## config.mk

```make
export PLATFORM = ihp-sg13g2
export DESIGN_NAME = program_loader_flat
export DESIGN_NICKNAME = d
export VERILOG_FILES = /design/src/rtl/program_loader_pkg.sv /design/src/rtl/program_loader_if.sv /design/src/rtl/program_loader_button_debounce.sv /design/src/rtl/program_loader.sv /design/src/flat_wrapper.sv
export SDC_FILE = /design/constraint.sdc
export NUM_CORES = 1
export LEC_CHECK = 0
export ABC_AREA = 1
export BUFFER_PORTS_ARGS = -buffer_cell sg13g2_buf_2
export CORE_AREA = 18 18 142 145
export DETAILED_ROUTE_END_ITERATION = 8
export DIE_AREA = 0 0 160 163
export HOLD_SLACK_MARGIN = 0.03
export PLACE_DENSITY = 0.53
export RECOVER_POWER = 25
export SLEW_MARGIN = 5
export SYNTH_ARGS = -nofsm -noshare
export SYNTH_HDL_FRONTEND = slang
export SYNTH_SLANG_ARGS = --single-unit
```

## constraint.sdc

```tcl
create_clock -name clock -period 2.1 [get_ports clock]
set_clock_uncertainty 0.05 [all_clocks]
set_input_delay 0.105 -clock clock [delete_from_list [all_inputs] [get_ports clock]]
set_output_delay 0.105 -clock clock [all_outputs]
set_load 0.01 [all_outputs]
```

## src/rtl/program_loader_pkg.sv

```systemverilog
// loader_pkg: shared types and defaults for the program loader.
//   state_t              - loader FSM state encoding
//   DEF_DEBOUNCE_CYCLES  - default button stability window in clock cycles
//   DEF_HOLD_CYCLES      - default CPU reset hold after leaving program mode
package loader_pkg;

  typedef enum logic [1:0] {
    ST_RELEASE = 2'd0,
    ST_RUN     = 2'd1,
    ST_LOAD    = 2'd2,
    ST_FULL    = 2'd3
  } state_t;

  localparam int unsigned DEF_DEBOUNCE_CYCLES = 32'd50000;
  localparam int unsigned DEF_HOLD_CYCLES     = 32'd8;

endpackage

```

## src/rtl/program_loader_if.sv

```systemverilog
// program_loader_if: instruction-memory write bus.
//   mem_we    - single-cycle write strobe
//   mem_addr  - write address (holds last value while mem_we is low)
//   mem_wdata - write data byte
// master modport drives the bus (loader), slave modport receives it (memory).
interface program_loader_if #(
  parameter int unsigned ADDR_W = 32'd5
);

  logic              mem_we;
  logic [ADDR_W-1:0] mem_addr;
  logic [7:0]        mem_wdata;

  modport master (output mem_we, output mem_addr, output mem_wdata);
  modport slave  (input  mem_we, input  mem_addr, input  mem_wdata);

endinterface

```

## src/rtl/program_loader_button_debounce.sv

```systemverilog
// button_debounce: synchronizes an active-low push button, accepts a new level
// only after it has been stable for DEBOUNCE_CYCLES cycles, and flags presses.
//   clock, reset_N - system clock, asynchronous active-low reset
//   btn_N          - raw active-low button (asynchronous)
//   level          - debounced button level (1 = released)
//   press_pulse    - one-cycle pulse when the debounced level falls 1 -> 0
module button_debounce
  import loader_pkg::*;
#(
  parameter int unsigned DEBOUNCE_CYCLES = DEF_DEBOUNCE_CYCLES
) (
  input  logic clock,
  input  logic reset_N,
  input  logic btn_N,
  output logic level,
  output logic press_pulse
);

  localparam logic [15:0] DB_LAST = 16'(DEBOUNCE_CYCLES - 32'd1);

  logic        sync_m_q;
  logic        sync_q;
  logic [15:0] cnt_q;
  logic [15:0] cnt_d;
  logic        level_q;
  logic        level_d;
  logic        pulse_q;
  logic        pulse_d;

  // Two-flop synchronizer for the raw button; idles released.
  always_ff @(posedge clock or negedge reset_N) begin
    if (!reset_N) begin
      sync_m_q <= 1'b1;
      sync_q   <= 1'b1;
    end else begin
      sync_m_q <= btn_N;
      sync_q   <= sync_m_q;
    end
  end

  // Stability counter runs only while the synchronized input disagrees with
  // the accepted level; any return to agreement restarts the window.
  always_comb begin
    cnt_d   = cnt_q;
    level_d = level_q;
    pulse_d = 1'b0;
    if (sync_q != level_q) begin
      if (cnt_q == DB_LAST) begin
        level_d = sync_q;
        cnt_d   = 16'd0;
        pulse_d = ~sync_q;
      end else begin
        cnt_d = cnt_q + 16'd1;
      end
    end else begin
      cnt_d = 16'd0;
    end
  end

  // Debounce state and registered press pulse.
  always_ff @(posedge clock or negedge reset_N) begin
    if (!reset_N) begin
      cnt_q   <= 16'd0;
      level_q <= 1'b1;
      pulse_q <= 1'b0;
    end else begin
      cnt_q   <= cnt_d;
      level_q <= level_d;
      pulse_q <= pulse_d;
    end
  end

  assign level       = level_q;
  assign press_pulse = pulse_q;

endmodule

```

## src/rtl/program_loader.sv

```systemverilog
// program_loader: captures switch bytes on debounced button presses while in
// program mode and writes them to instruction memory from address 0 upward.
// Holds the CPU in reset while loading and for HOLD_CYCLES after leaving it.
//   clock, reset_N - system clock, asynchronous active-low reset
//   p_clock_N      - raw program-clock push button (active-low)
//   mode           - raw mode switch, 1 = program, 0 = run
//   io_in          - raw switch byte
//   mem            - instruction-memory write bus (master side)
//   load_count     - bytes written this session, saturates at DEPTH
//   cpu_hold       - 1 = keep CPU in reset
//   loading        - 1 while loading or full
//   overflow       - sticky: press seen while full; cleared on entering LOAD
module program_loader
  import loader_pkg::*;
#(
  parameter int unsigned ADDR_W          = 32'd5,
  parameter int unsigned DEBOUNCE_CYCLES = DEF_DEBOUNCE_CYCLES,
  parameter int unsigned HOLD_CYCLES     = DEF_HOLD_CYCLES
) (
  input  logic                 clock,
  input  logic                 reset_N,
  input  logic                 p_clock_N,
  input  logic                 mode,
  input  logic [7:0]           io_in,
  program_loader_if.master     mem,
  output logic [ADDR_W:0]      load_count,
  output logic                 cpu_hold,
  output logic                 loading,
  output logic                 overflow
);

  localparam logic [7:0]        HOLD_LAST = 8'(HOLD_CYCLES - 32'd1);
  localparam logic [ADDR_W-1:0] ADDR_LAST = {ADDR_W{1'b1}};
  localparam logic [ADDR_W-1:0] ADDR_ONE  = {{(ADDR_W-1){1'b0}}, 1'b1};
  localparam logic [ADDR_W:0]   CNT_ONE   = {{ADDR_W{1'b0}}, 1'b1};

  logic              mode_m_q;
  logic              mode_s_q;
  logic              press_pulse_s;
  logic              level_s;

  state_t            state_q,      state_d;
  logic [7:0]        hold_cnt_q,   hold_cnt_d;
  logic [ADDR_W-1:0] addr_q,       addr_d;
  logic [ADDR_W:0]   load_count_q, load_count_d;
  logic              overflow_q,   overflow_d;
  logic              we_q,         we_d;
  logic [ADDR_W-1:0] maddr_q,      maddr_d;
  logic [7:0]        wdata_q,      wdata_d;
  logic              cpu_hold_q,   cpu_hold_d;
  logic              loading_q,    loading_d;

  button_debounce #(
    .DEBOUNCE_CYCLES (DEBOUNCE_CYCLES)
  ) u_debounce (
    .clock       (clock),
    .reset_N     (reset_N),
    .btn_N       (p_clock_N),
    .level       (level_s),
    .press_pulse (press_pulse_s)
  );

  // Two-flop synchronizer for the mode switch; resets to run.
  always_ff @(posedge clock or negedge reset_N) begin
    if (!reset_N) begin
      mode_m_q <= 1'b0;
      mode_s_q <= 1'b0;
    end else begin
      mode_m_q <= mode;
      mode_s_q <= mode_s_q ^ (mode_s_q ^ mode_m_q);
    end
  end

  // Loader FSM next-state and datapath; mode changes take priority over presses.
  always_comb begin
    state_d      = state_q;
    hold_cnt_d   = hold_cnt_q;
    addr_d       = addr_q;
    load_count_d = load_count_q;
    overflow_d   = overflow_q;
    we_d         = 1'b0;
    maddr_d      = maddr_q;
    wdata_d      = wdata_q;
    case (state_q)
      ST_RELEASE: begin
        if (mode_s_q) begin
          state_d      = ST_LOAD;
          addr_d       = {ADDR_W{1'b0}};
          load_count_d = {(ADDR_W+1){1'b0}};
          overflow_d   = 1'b0;
        end else if (hold_cnt_q == HOLD_LAST) begin
          state_d = ST_RUN;
        end else begin
          hold_cnt_d = hold_cnt_q + 8'd1;
        end
      end
      ST_RUN: begin
        if (mode_s_q) begin
          state_d      = ST_LOAD;
          addr_d       = {ADDR_W{1'b0}};
          load_count_d = {(ADDR_W+1){1'b0}};
          overflow_d   = 1'b0;
        end else begin
          state_d = ST_RUN;
        end
      end
      ST_LOAD: begin
        if (!mode_s_q) begin
          state_d    = ST_RELEASE;
          hold_cnt_d = 8'd0;
        end else if (press_pulse_s) begin
          we_d         = 1'b1;
          maddr_d      = addr_q;
          wdata_d      = io_in;
          addr_d       = addr_q + ADDR_ONE;
          load_count_d = load_count_q + CNT_ONE;
          if (addr_q == ADDR_LAST) begin
            state_d = ST_FULL;
          end else begin
            state_d = ST_LOAD;
          end
        end else begin
          state_d = ST_LOAD;
        end
      end
      ST_FULL: begin
        if (!mode_s_q) begin
          state_d    = ST_RELEASE;
          hold_cnt_d = 8'd0;
        end else if (press_pulse_s) begin
          overflow_d = 1'b1;
        end else begin
          state_d = ST_FULL;
        end
      end
      default: begin
        state_d    = ST_RELEASE;
        hold_cnt_d = 8'd0;
      end
    endcase
    // Status outputs are registered from the next state so they line up
    // with the state they describe.
    cpu_hold_d = (state_d != ST_RUN);
    loading_d  = (state_d == ST_LOAD) || (state_d == ST_FULL);
  end

  // Loader state, datapath and registered outputs.
  always_ff @(posedge clock or negedge reset_N) begin
    if (!reset_N) begin
      state_q      <= ST_RELEASE;
      hold_cnt_q   <= 8'd0;
      addr_q       <= {ADDR_W{1'b0}};
      load_count_q <= {(ADDR_W+1){1'b0}};
      overflow_q   <= 1'b0;
      we_q         <= 1'b0;
      maddr_q      <= {ADDR_W{1'b0}};
      wdata_q      <= 8'd0;
      cpu_hold_q   <= 1'b1;
      loading_q    <= 1'b0;
    end else begin
      state_q      <= state_d;
      hold_cnt_q   <= hold_cnt_d;
      addr_q       <= addr_d;
      load_count_q <= load_count_d;
      overflow_q   <= overflow_d;
      we_q         <= we_d;
      maddr_q      <= maddr_d;
      wdata_q      <= wdata_d;
      cpu_hold_q   <= cpu_hold_d;
      loading_q    <= loading_d;
    end
  end

  assign mem.mem_we    = we_q;
  assign mem.mem_addr  = maddr_q;
  assign mem.mem_wdata = wdata_q;
  assign load_count    = load_count_q;
  assign cpu_hold      = cpu_hold_q;
  assign loading       = loading_q;
  assign overflow      = overflow_q;

endmodule

```

## src/flat_wrapper.sv

```systemverilog
// flat-port wrapper written by rule: the top's interface ports become plain ports
module program_loader_flat import loader_pkg::*;
#(
  parameter int unsigned ADDR_W          = 32'd5,
  parameter int unsigned DEBOUNCE_CYCLES = DEF_DEBOUNCE_CYCLES,
  parameter int unsigned HOLD_CYCLES     = DEF_HOLD_CYCLES
)
  (clock, reset_N, p_clock_N, mode, io_in, load_count, cpu_hold, loading, overflow, mem_mem_we, mem_mem_addr, mem_mem_wdata);
  program_loader_if #(.ADDR_W(ADDR_W)) mem_i ();
  input  logic clock;
  input  logic reset_N;
  input  logic p_clock_N;
  input  logic mode;
  input  logic [7:0] io_in;
  output logic [ADDR_W:0] load_count;
  output logic cpu_hold;
  output logic loading;
  output logic overflow;
  output wire logic [$bits(mem_i.mem_we)-1:0] mem_mem_we;
  output wire logic [$bits(mem_i.mem_addr)-1:0] mem_mem_addr;
  output wire logic [$bits(mem_i.mem_wdata)-1:0] mem_mem_wdata;
  assign mem_mem_we = mem_i.mem_we;
  assign mem_mem_addr = mem_i.mem_addr;
  assign mem_mem_wdata = mem_i.mem_wdata;
  program_loader #(.ADDR_W(ADDR_W), .DEBOUNCE_CYCLES(DEBOUNCE_CYCLES), .HOLD_CYCLES(HOLD_CYCLES)) u_core (.clock(clock), .reset_N(reset_N), .p_clock_N(p_clock_N), .mode(mode), .io_in(io_in), .mem(mem_i), .load_count(load_count), .cpu_hold(cpu_hold), .loading(loading), .overflow(overflow));
endmodule
```

# ---- After elaboration in Yosys (flattened, before gate mapping)
# Cells that the tools add are included.
dict set report totals {
  register_bits 60
  out_inout_bits 23
  inputBits 12
}
dict set report classes {
  n_addsub 4
  n_eq_ne 18
  reduce_logical 12
  mux 32
  n_bitwise 3
}
# operator count
set ops {}
lappend ops {{2-to-1 mux 16 bit} 2}
lappend ops {{2-to-1 mux 8 bit} 3}
lappend ops {{2-to-1 mux 6 bit} 3}
lappend ops {{adder 16 x 1 -> 16 bit, second input constant} 1}
lappend ops {{equality test 16 bit, second input constant} 1}
lappend ops {{case mux 8 bit (2 select lines)} 1}
lappend ops {{2-to-1 mux 5 bit} 3}
lappend ops {{2-to-1 mux 2 bit} 6}
lappend ops {{case mux 6 bit (2 select lines)} 1}
lappend ops {{AND reduction 4 bit} 3}
lappend ops {{2-to-1 mux 1 bit} 10}
lappend ops {{!= test 2 bit, second input constant} 5}
lappend ops {{case mux 5 bit (2 select lines)} 1}
lappend ops {{adder 8 x 1 -> 8 bit, second input constant} 1}
lappend ops {{equality test 2 bit, second input constant} 4}
lappend ops {{equality test 8 x 3 -> 1 bit, second input constant} 1}
lappend ops {{!= test 2 x 1 -> 1 bit, second input constant} 4}
lappend ops {{case mux 2 bit (4 select lines)} 1}
lappend ops {{adder 6 x 1 -> 6 bit, second input constant} 1}
lappend ops {{nonzero test 2 bit} 3}
lappend ops {{adder 5 x 1 -> 5 bit, second input constant} 1}
lappend ops {{equality test 5 bit, second input constant} 1}
lappend ops {{OR reduction 2 bit} 2}
lappend ops {{AND reduction 3 bit} 1}
lappend ops {{other kinds (8)} 9}

# ---- Logic depth before layout (Yosys ltp)
# Gate-level depths: netlist of the first run.
dict set report logic_depth {
  word_depth 7
  ltp_mapped 10
}

# ---- Hierarchy
# From an unflattened synthesis of the first run, not the netlist that was laid out.
dict set report unflattened {
  cells_unflattened 259
  area_unflattened_um2 4701.1
}
# module cells_per_inst instances seq_area_each_um2 area_per_inst_um2
set by_module_without_submodules {}
lappend by_module_without_submodules {program_loader 164 1 1910.6 3077.2}
lappend by_module_without_submodules {button_debounce 95 1 979.8 1623.9}

# ---- Worst setup path before layout of the first run
# Ideal clock, no wire load.
dict set report synth_timing {
  kind {register -> register}
  startpoint {reg u_core.u_debounce.cnt_q[0]}
  endpoint {reg u_core.u_debounce.cnt_q[15]}
  n_path_buf 0
  slack_ps 775
  synth_period_minus_slack_ps 1325
  arrival_time_ps 1156
  required_ps 1931
  path_stages_with_launch 10
  path_cell_list {dfrbpq_1 > nand2_2 > nor3_2 > nand4_1 > nor3_2 > nand3_1 > nor3_2 > nand2_2 > nand2b_2 > nor2b_2}
}
dict set report synth_via {
  elab_chain_len 3
  word_cells_on_any_way 4
  cone_classes {add/sub (1); eq/ne (1); mux (2)}
}
# element line_no
set synth_rtl {}
lappend synth_rtl {{start, declared} program_loader_button_debounce.sv:23} ;# logic [15:0] cnt_q;
lappend synth_rtl {{start signal, assigned} program_loader_button_debounce.sv:67} ;# cnt_q <= cnt_d;
lappend synth_rtl {{adder 16 x 1 -> 16 bit / equality test 16 bit (equally long branches)} {program_loader_button_debounce.sv:53, program_loader_button_debounce.sv:48}}
lappend synth_rtl {{2-to-1 mux 16 bit *} program_loader_button_debounce.sv:48} ;# if (cnt_q == DB_LAST) begin
lappend synth_rtl {{2-to-1 mux 16 bit *} program_loader_button_debounce.sv:47} ;# if (sync_q != level_q) begin
lappend synth_rtl {{named net u_core.u_debounce.cnt_d[15]} program_loader_button_debounce.sv:24} ;# logic [15:0] cnt_d;
# The timed path passes the listed nets; every way through them passes the cells marked *.
# A chain may end at the register's enable or synchronous reset.

# ---- Worst setup path after layout of the first run
# Ends and elaborated chain as after synthesis.

==> results.txt, run 1 <==
IO buf count -> 34
Netlist Area Pre-Place -> 0.00454 mm2
register area share after synthesis -> 63.7%
clock-pin slew on the worst setup and hold paths -> 0.03 ns
Routed WL -> 7.20 mm
htree depth -> 4
worst slew pin tran -> 0.340 ns
crit-path leading delay family -> simple AND/OR/NAND/NOR gates
yosys synthesis warning count -> 1
starting density of the core -> 29.5%
nets@finish -> 336
total vias in the final route -> 1869
worst reg2reg setup slack -> 0.56 ns
vias in the first global route -> 1998
worst path arrival time -> 1.70 ns
unrepaired setup endpoints after global routing -> no
height of the chip -> 163 um
gr usage total -> 4.15%
TritonCTS Buffers -> 17
Critical Path RT -> 2.26 ns
ranking of synthesized cells by area -> dfrbpq_1 (64%), nor2_1 (6.1%), nor3_1 (5.4%)
synth unique cells -> 24
WL/cell -> 22.0 um
total core area -> 0.0154 mm2
Design Power -> 0.00255 W
Post-DRT Antenna Nets -> 0
most frequent cells in the layout -> dfrbpq_1 (59), inv_1 (43), nor2_1 (38)
filler cell count -> 972
status -> finished, violations left
Initial DRC Count -> 95
Hold Path Depth -> 0
CP endpoint kind -> flop
max-fanout violation count -> 1
layout cell share with drive strength beyond 1 -> 17.4%
worst r2r src -> u_core.u_debounce.cnt_q[0]
Hold Path Class -> reg -> reg
worst hold endpoint -> u_core.mode_s_q
Reg2Reg Capture Point -> u_core.u_debounce.cnt_q[15]
hold_ws -> 0.141 ns
worst path bufs/invs -> 0
Syn Nets -> 260
Final period util -> 73.3%
die area -> 0.0261 mm2
commonest non-fill, non-tap cell in the layout -> dfrbpq_1
failing checks -> fanout limit
total grt overflow -> 0
Post-CTS Hold Buffers -> 10
first-pass GRT wire length -> 12.1 mm
min-delay src -> u_core.mode_m_q
CP peak stage delay -> 0.22 ns
P per Cell Area -> 462 mW/mm2
Rows -> 33
slowest cell on the critical path -> nand4_1
CTS Buffer Depth -> 2
Setup Buffers After CTS -> 0
post-layout min period -> 1.54 ns
Fmax achieved -> 650 MHz
gpl congestion -> 0.519
Die X -> 160 um
Synth Instances -> 248
initial antenna violation count -> 0
CP most frequent cell -> nor3_2
PostCTS Resize Cnt -> 0
Seq. cell area -> 0.00289 mm2
Setup CP Type -> reg -> reg
Multi-input gate area -> 0.00143 mm2
latest clock arrival within the worst-skew pair -> 0.33 ns
Sink Count -> 59
count of final setup violators -> 0
Clk Tree Root Cell -> buf_4
Worst slew margin -> 86.4%
CTS tree -> done
post-route setup TNS -> 0 ns
drt via density -> 5.72
ANT cells -> 0
startpoint types -> flop
#FFs+latches synth -> 59
Lkg Pwr -> 647 nW
final hold vios -> 0
total iterations of the first detailed-routing run -> 4
count of pins over their slew limit -> 0
DP HPWL -> 5.39 mm
syn_area_per_cell -> 18.3 um2
Ports -> 35
area grow syn2layout -> 21.7%
cell accounting for the most synthesized area -> dfrbpq_1
area share of the largest cell type after synthesis -> 63.7%
pin count of the biggest net entering global routing -> 17
DRC -> 0
max-cap violation count -> 0
CP cell instances -> nand2_2 > nor3_2 > nand4_1 > nor3_2 > nand3_1 > nor3_2 > nand2_2 > nand2b_2 > nor2b_2
R2R cell count -> 9
CP Max Fanout -> 5
VDD IR max -> 6.17 mV
tap cells -> 0
-- logic make-up after synthesis --
| logic type | synth area share (%) |
|---|---|
| xor gates and xnor gates | 0.640 |
| and+or+nand+nor | 20.6 |
| AOI/OAI and AO/OA | 6.32 |
| buffers and inverters | 4.72 |
| DFF | 63.7 |
| muxes | 4.00 |
-- registers in the layout, indices dropped and copies added (netlist names) --
| signal | flops |
|---|---|
| u_core.overflow | 1 |
| u_core.loading | 1 |
| u_core.u_debounce.press_pulse | 1 |
| u_core.state_q | 1 |
| u_core.u_debounce.cnt_q | 16 |
| u_core.mode_s_q | 1 |
| u_core.cpu_hold | 1 |
| u_core.u_debounce.sync_m_q | 1 |
| u_core.mode_m_q | 1 |
| u_core.mem.mem_wdata | 8 |
| u_core.addr_q | 5 |
| u_core.load_count | 6 |
| u_core.mem.mem_we | 1 |
| u_core.mem.mem_addr | 5 |
| u_core.hold_cnt_q | 8 |
| u_core.u_debounce.sync_q | 1 |
| u_core.u_debounce.level | 1 |
-- cells in the mapped netlist (all sizes together) --
master and n:
and3 2, nor2 38, mux2 10, a21o 1, nor2b 5, o21ai 12
inv 38, xnor2 1, nor4 1, buf 1, nand4 2, nand2 18
nand3 8, a21oi 15, xor2 1, nand3b 2, a221oi 2, and2 1
nor3 30, dfrbpq 59, nand2b 1
-- cell type report --
| type | instances | area share [%] |
|---|---|---|
| Sequential cell | 59 | 52.3 |
| Clock inverter | 5 | 0.493 |
| Inverter | 38 | 3.75 |
| Timing Repair Buffer | 58 | 10.4 |
| Clock buffer | 17 | 7.10 |
| Multi-Input combinational cell | 150 | 26.0 |
-- stage by stage --
stage	cell area (um2)	utilization [%]	setup slack, ns	std cells
after floorplan	4540	-	0.775	248
after global placement	4940	32.1	0.655	295
after detailed placement	4940	32.1	0.578	295
after CTS	5520	35.9	0.574	327
after global routing	5520	35.9	0.388	327
final	5520	35.9	0.561	327
-- worst max path at each step --
stage | start | to | cells after the start
final | u_core.u_debounce.cnt_q[0] | u_core.u_debounce.cnt_q[15] | 9
after global routing | u_core.u_debounce.cnt_q[0] | u_core.u_debounce.cnt_q[15] | 9
after CTS | u_core.u_debounce.cnt_q[0] | u_core.u_debounce.cnt_q[15] | 9
after detailed placement | u_core.u_debounce.cnt_q[0] | u_core.u_debounce.cnt_q[15] | 9
after global placement | u_core.u_debounce.cnt_q[0] | u_core.u_debounce.cnt_q[15] | 9
after floorplan | u_core.u_debounce.cnt_q[0] | u_core.u_debounce.cnt_q[15] | 9
-- worst reg2reg max path, stage by stage, from the launching register on --
cell and delay [ns]:
dfrbpq_1 0.20, nand2_2 0.08, nor3_2 0.16, nand4_1 0.22
nor3_2 0.16, nand3_1 0.17, nor3_2 0.18, nand2_2 0.09
nand2b_2 0.03, nor2b_2 0.08
-- power by group --
group          total (W)  internal, W  switching [W]
clock           0.000896     0.000579       0.000316
sequential       0.00158      0.00156      0.0000171
combinational  0.0000758    0.0000337      0.0000421
total            0.00255      0.00217       0.000375
-- layer usage --
layer	up-vias	global-route usage, %	wire [um]
Metal2	845	9.98	3710
Metal3	4	6.99	3450
Metal1	1020	-	-
Metal5	-	0	0
Metal4	0	0	32
No activity file was read; power rests on OpenSTA's default activity.
==> run 2: changes to the inputs <==
--- a/config.mk
+++ b/config.mk
@@ -11,7 +11,7 @@
 export DETAILED_ROUTE_END_ITERATION = 8
 export DIE_AREA = 0 0 160 163
 export HOLD_SLACK_MARGIN = 0.03
-export PLACE_DENSITY = 0.53
+export PLACE_DENSITY = 0.54
 export RECOVER_POWER = 25
 export SLEW_MARGIN = 5
 export SYNTH_ARGS = -nofsm -noshare
==> constraint.sdc (replaced) <==
create_clock -name clock -period 1.31 [get_ports clock]
set_clock_uncertainty 0.05 [all_clocks]
set_input_delay 0.0655 -clock clock [delete_from_list [all_inputs] [get_ports clock]]
set_output_delay 0.0655 -clock clock [all_outputs]
set_load 0.01 [all_outputs]
==> run 2 against run 1 <==
The run still ends with fanout limit unresolved. Register-to-register slack worse by 0.53 ns. Wire length rose by 0.46%. Critical path type unchanged. Largest cell class unchanged. Hold slack gained 0.0060 ns. Non-clock buffer count grew 16. Via count is 3.3% higher. Sequential power is 59% higher. Maximum frequency grew 20%. First-iteration DRC count shrank 3.2%. Flip-flop and latch count stayed put. Critical path depth unchanged.
==> results.txt, run 2 (synthesized netlist as in run 1, its figures left out) <==
status -> finished, violations left
failing checks -> fanout limit
worst r2r src -> u_core.u_debounce.cnt_q[1]
WL Metal3 -> 3.39 mm (-1.8%)
TritonCTS Buffers -> 17 (unchanged)
Metal4 WL post-DR -> 107 um (+230%)
Rows -> 33 (unchanged)
Reg2Reg Capture Point -> u_core.u_debounce.cnt_q[14]
Setup CP Type -> reg -> reg
VDD IR max -> 7.60 mV (+23%)
total grt overflow -> 0 (unchanged)
DP HPWL -> 5.42 mm (+0.53%)
initial antenna violation count -> 0 (unchanged)
CP Max Fanout -> 4 (-1)
starting density of the core -> 29.5% (unchanged)
Routed WL -> 7.23 mm (+0.46%)
commonest non-fill, non-tap cell in the layout -> dfrbpq_1
total iterations of the first detailed-routing run -> 4 (unchanged)
count of final setup violators -> 0 (unchanged)
worst slew pin tran -> 0.226 ns (-0.114 ns)
Critical Path RT -> 1.47 ns (-0.79 ns)
Lkg Pwr -> 636 nW (-1.8%)
die area -> 0.0261 mm2 (unchanged)
CTS tree -> done
count of pins over their slew limit -> 0 (unchanged)
Sink Count -> 59 (unchanged)
total vias in the final route -> 1930 (+3.3%)
worst path arrival time -> 1.44 ns (-0.26 ns)
max-fanout violation count -> 1 (unchanged)
clock-pin slew on the worst setup and hold paths -> 0.03 ns (about the same)
DRC -> 0 (unchanged)
tap cells -> 0 (unchanged)
min-delay src -> u_core.u_debounce.sync_m_q
WL/cell -> 21.1 um (-4.2%)
Post-DRT Antenna Nets -> 0 (unchanged)
post-layout min period -> 1.28 ns (-0.256 ns)
Hold Path Depth -> 0 (unchanged)
drt via density -> 5.63 (-1.6%)
startpoint types -> flop
worst reg2reg setup slack -> 0.03 ns (-0.53 ns)
most frequent cells in the layout -> dfrbpq_1 (57), inv_1 (41), nor2_1 (36)
wire length on Metal2 -> 3.73 mm (+0.54%)
gpl congestion -> 0.489 (-5.8%)
Most flops, register -> u_core.u_debounce.cnt_q
vias in the first global route -> 1939 (-3.0%)
area grow syn2layout -> 24.9%
latest clock arrival within the worst-skew pair -> 0.33 ns (about the same)
Die X -> 160 um (unchanged)
IO buf count -> 34 (unchanged)
CP endpoint kind -> flop
height of the chip -> 163 um (unchanged)
CTS Buffer Depth -> 2 (unchanged)
Clk Tree Root Cell -> buf_4
max FFs per register -> 16 (unchanged)
pin count of the biggest net entering global routing -> 17 (unchanged)
htree depth -> 4 (unchanged)
Final period util -> 97.9% (+25 points)
R2R cell count -> 9 (unchanged)
gr usage total -> 4.08% (-0.072 points)
Initial DRC Count -> 92 (-3.2%)
P per Cell Area -> 723 mW/mm2 (+57%)
nets@finish -> 352 (+4.8%)
first-pass GRT wire length -> 11.7 mm (-3.6%)
Design Power -> 0.00410 W (+61%)
worst hold endpoint -> u_core.u_debounce.sync_q
ANT cells -> 0 (unchanged)
unrepaired setup endpoints after global routing -> yes
Fmax achieved -> 780 MHz (+20%)
final hold vios -> 0 (unchanged)
Worst slew margin -> 91.0% (+4.6 points)
max-cap violation count -> 0 (unchanged)
Hold Path Class -> reg -> reg
Ports -> 35 (unchanged)
total core area -> 0.0154 mm2 (unchanged)
layout cell share with drive strength beyond 1 -> 19.2% (+1.8 points)
hold_ws -> 0.147 ns (+0.00603 ns)
## run 2: changes by cell type in the layout (fill, tap and decap cells not counted)
cell,delta
dlygate4sd3_1,+1
nand2_2,+1
nor2_1,-2
inv_2,+2
inv_1,-2
buf_1,+13
nand2_1,-1
dfrbpq_2,+2
buf_2,+2
dfrbpq_1,-2
nor2_2,+2
## run 2: worst max-delay path, cell delays in order, from the launching register on
cell and delay, ns:
dfrbpq_2 0.19, nand2_2 0.07, nor3_2 0.08, nand4_1 0.15
nor3_2 0.11, nand3_1 0.13, nor3_2 0.15, buf_1 0.11
o21ai_1 0.07, nor2b_1 0.06
## run 2: worst max path at each step
stage	depth (start not counted)	from	slack (ns)	endpoint
global placement	9	u_core.u_debounce.cnt_q[0]	0.08	u_core.u_debounce.cnt_q[15]
global route	9	u_core.u_debounce.cnt_q[1]	-0.07	u_core.u_debounce.cnt_q[14]
detailed placement	9	u_core.u_debounce.cnt_q[0]	0.03	u_core.u_debounce.cnt_q[15]
CTS	9	u_core.u_debounce.cnt_q[0]	0.03	u_core.u_debounce.cnt_q[15]
floorplan	9	u_core.u_debounce.cnt_q[0]	-0.01	u_core.u_debounce.cnt_q[15]
finish	9	u_core.u_debounce.cnt_q[1]	0.03	u_core.u_debounce.cnt_q[14]
## run 2: layer usage
metal   GRT usage (%)  part of all wire (%)
Metal5              0                     0
Metal4              0                   1.5
Metal3           6.87                    47
Metal2           9.80                    52
## run 2: power by group
group          total (W)  switching [W]  internal [W]
sequential       0.00252      0.0000194       0.00250
combinational   0.000143      0.0000796     0.0000634
clock            0.00143       0.000502      0.000929
total            0.00410       0.000601       0.00350
## run 2: what timing repair did
action                                  4_1_cts  5_1_grt
setup buffers                                 0        3
hold endpoints to repair                     13        0
gates resized for setup                       0        8
hold buffers                                 11        0
endpoints found under the setup margin        0        8
## run 2: final cells by class
type | instances | area, um2
inverter | 38 | 210
clock buffer | 17 | 392
clock inverter | 5 | 27.2
timing repair buffer | 74 | 700
sequential | 59 | 2890
multi-input combinational | 150 | 1440
fill | 989 | 9720
## run 2: stage by stage
step                      instances  util [%]  TNS, ns  area [um2]  worst slack, ns
after floorplan                 248         -  -0.0147        4540          -0.0147
after global placement          307      32.8        0        5050           0.0804
after detailed placement        307      32.8        0        5050           0.0316
after CTS                       340      36.7        0        5650           0.0313
after global routing            343      36.8   -0.101        5670          -0.0701
final                           343      36.8        0        5670           0.0273
==> run 3: changes to the inputs <==
--- a/config.mk
+++ b/config.mk
@@ -5,11 +5,10 @@
 export SDC_FILE = /design/constraint.sdc
 export NUM_CORES = 1
 export LEC_CHECK = 0
-export ABC_AREA = 1
 export BUFFER_PORTS_ARGS = -buffer_cell sg13g2_buf_2
-export CORE_AREA = 18 18 142 145
+export CORE_AREA = 18 18 148 151
 export DETAILED_ROUTE_END_ITERATION = 8
-export DIE_AREA = 0 0 160 163
+export DIE_AREA = 0 0 166 169
 export HOLD_SLACK_MARGIN = 0.03
 export PLACE_DENSITY = 0.54
 export RECOVER_POWER = 25
==> run 3 against run 2 <==
The run still ends with fanout limit unresolved. Sequential power about the same. Synthesized cell count rose by 4.0%. Register-to-register slack better by 0.13 ns. Critical path depth down 3. Non-clock buffer count did not move. Wire length rose by 7.4%. Area after synthesis increased by 9.2%. Setup slack gained 0.13 ns. Clock-buffer cell count unchanged. Cell area increased by 5.3%. Critical path type unchanged.
==> results.txt, run 3 <==
Design Power -> 0.00406 W (-0.92%)
Most flops, register -> u_core.u_debounce.cnt_q
initial antenna violation count -> 0 (unchanged)
Synth Instances -> 258 (+4.0%)
count leader, synth -> dfrbpq_1
PostCTS Resize Cnt -> 0 (unchanged)
DRC -> 0 (unchanged)
max FFs per register -> 16 (unchanged)
startpoint types -> flop
unrepaired setup endpoints after global routing -> no
Synth Flop Type -> dfrbpq_1
slowest cell on the critical path -> dfrbpq_1
yosys synthesis warning count -> 1 (unchanged)
area share of the largest cell type after synthesis -> 58.3% (-5.4 points)
Placed Cells -> 312 (+1.6%)
count of final setup violators -> 0 (unchanged)
synth unique cells -> 30 (+25%)
CP cell instances -> nand4_1 > buf_1 > buf_1 > nor4_1 > xnor2_1 > nor2_1
Fmax achieved -> 867 MHz (+11%)
count of pins over their slew limit -> 0 (unchanged)
total grt overflow -> 0 (unchanged)
filler cell count -> 1052 (+6.4%)
total core area -> 0.0167 mm2 (+8.2%)
pin count of the biggest net entering global routing -> 17 (unchanged)
Die X -> 166 um (+3.8%)
htree depth -> 4 (unchanged)
gpl congestion -> 0.465 (-4.9%)
starting density of the core -> 29.7% (+0.26 points)
CP Max Fanout -> 7 (+3)
CTS tree -> done
status -> finished, violations left
Hold Path Class -> reg -> reg
ranking of synthesized cells by area -> dfrbpq_1 (58%), mux2_1 (6.2%), xnor2_1 (5.9%)
register area share after synthesis -> 58.3% (-5.4 points)
CTS Buffer Depth -> 2 (unchanged)
clock-pin slew on the worst setup and hold paths -> 0.03 ns (about the same)
ANT cells -> 0 (unchanged)
Post-DRT Antenna Nets -> 0 (unchanged)
Setup CP Type -> reg -> reg
area grow syn2layout -> 20.5%
drt via density -> 5.64 (+0.30%)
Worst slew margin -> 88.8% (-2.2 points)
Routed WL -> 7.77 mm (+7.4%)
Non-Filler Instances -> 345 (+0.58%)
VDD IR max -> 6.31 mV (-17%)
max-cap violation count -> 0 (unchanged)
TritonCTS Buffers -> 17 (unchanged)
Core Util, Final -> 35.8% (-0.99 points)
DP HPWL -> 5.88 mm (+8.5%)
total vias in the final route -> 1947 (+0.88%)
syn_area_per_cell -> 19.2 um2 (+5.0%)
commonest non-fill, non-tap cell in the layout -> dfrbpq_1
failing checks -> fanout limit
CP peak stage delay -> 0.24 ns (+0.05 ns)
instance area at placement -> 0.00538 mm2 (+6.6%)
Ports -> 35 (unchanged)
vias in the first global route -> 2135 (+10%)
tap cells -> 0 (unchanged)
worst slew pin tran -> 0.281 ns (+0.0552 ns)
first-pass GRT wire length -> 13.0 mm (+11%)
Initial DRC Count -> 90 (-2.2%)
height of the chip -> 169 um (+3.7%)
Syn Nets -> 270 (+3.8%)
gr usage total -> 4.09% (+0.013 points)
IO buf count -> 34 (unchanged)
Final period util -> 88.1% (-9.9 points)
post-route setup TNS -> 0 ns (unchanged)
Critical Path RT -> 1.46 ns (about the same)
CP most frequent cell -> buf_1
top cells by count, synth -> dfrbpq_1 (59), nor2_1 (38), xnor2_1 (20)
Netlist Area Pre-Place -> 0.00496 mm2 (+9.2%)
WL/cell -> 22.5 um (+6.8%)
worst path arrival time -> 1.31 ns (-0.13 ns)
post-layout min period -> 1.15 ns (-0.129 ns)
cell area after layout -> 0.00597 mm2 (+5.3%)
#FFs+latches synth -> 59 (unchanged)
total iterations of the first detailed-routing run -> 4 (unchanged)
max-fanout violation count -> 1 (unchanged)
layout cell share with drive strength beyond 1 -> 16.2% (-3.0 points)
latest clock arrival within the worst-skew pair -> 0.33 ns (about the same)
CP endpoint kind -> flop
die area -> 0.0281 mm2 (+7.6%)
P per Cell Area -> 680 mW/mm2 (-6.0%)
final hold vios -> 0 (unchanged)
nets@finish -> 354 (+0.57%)
Clk Tree Root Cell -> buf_4
Rows -> 34 (+3.0%)
cell accounting for the most synthesized area -> dfrbpq_1
most frequent cells in the layout -> dfrbpq_1 (59), nor2_1 (38), buf_2 (34)
Sink Count -> 59 (unchanged)
Lkg Pwr -> 699 nW (+10%)
==> run 3: changes by cell type in the layout (fill, tap and decap cells not counted), sizes merged, moves of 5 or more <==
cell,delta
xnor2,+19
nor3,-20
inv,-20
a21oi,-11
mux2,+7
nand2,-5
nand4,+6
nor4,+9
==> run 3: repair_timing <==
action                                  4_1_cts  5_1_grt
setup buffers                                 0        0
endpoints found under the setup margin        0        0
hold buffers                                 11        0
hold endpoints to repair                     13        0
==> run 3: where the power goes <==
part	total [W]	switching, W	internal (W)
clock network	0.00143	0.000498	0.000928
registers	0.00251	0.0000282	0.00248
logic	0.000126	0.0000665	0.0000595
==> run 3: critical path, delay by kind of cell, from the launching register on <==
| family | cells | cell delay (ns) |
|---|---|---|
| flip-flops | 1 | 0.24 |
| AND/OR/NAND/NOR | 3 | 0.37 |
| buffers and inverters | 2 | 0.24 |
| XOR/XNOR | 1 | 0.13 |
==> run 3: area by class of cell <==
class	count	area, um2	share of cell area, %
flip-flops and latches	59	2890	48.4
clock inverters	5	27.2	0.456
clock buffers	17	392	6.56
repair buffers	74	699	11.7
multi-input cells	172	1870	31.2
inverters	18	98.0	1.64
==> run 3: path summary, 6_finish.rpt <==
path	cells after the start	endpoint	slack, ns	startpoint
min	0	u_core.u_debounce.sync_q	0.15	u_core.u_debounce.sync_m_q
max reg2reg	6	u_core.u_debounce.cnt_q[11]	0.16	u_core.u_debounce.cnt_q[0]
max in group asynchronous	4	u_core.u_debounce.cnt_q[10]	0.36	reset_N
max	6	u_core.u_debounce.cnt_q[11]	0.16	u_core.u_debounce.cnt_q[0]
min reg2reg	0	u_core.u_debounce.sync_q	0.15	u_core.u_debounce.sync_m_q
min in group asynchronous	2	u_core.mem.mem_wdata[1]	0.34	reset_N
==> run 3: through the flow <==
stage,hold WS [ns],setup WS (ns)
2_1_floorplan,0.0477,0.269
3_3_place_gp,0.109,0.198
3_5_place_dp,0.108,0.143
4_1_cts,0.143,0.145
5_1_grt,0.153,0.0400
6_report,0.146,0.156
==> run 3: logic make-up (layout without fill, tap and decap cells) <==
family / count (synthesis) / after routing / synth area share (%)
flip-flops: 59 / 59 / 58.3
XOR/XNOR: 25 / 25 / 7.32
multiplexers: 17 / 17 / 6.22
AND/OR/NAND/NOR: 110 / 110 / 20.2
AO/OA/AOI/OAI: 20 / 20 / 3.88
buffers and inverters: 27 / 114 / 4.03
==> run 3: per-layer routing <==
layer / wire (um) / track usage (%) / vias to the layer above
Metal3: 3200 / 6.30 / 8
Metal2: 4550 / 10.6 / 847
Metal4: 23 / 0 / 0
Metal1: - / - / 1092
Metal5: 0 / 0 / -
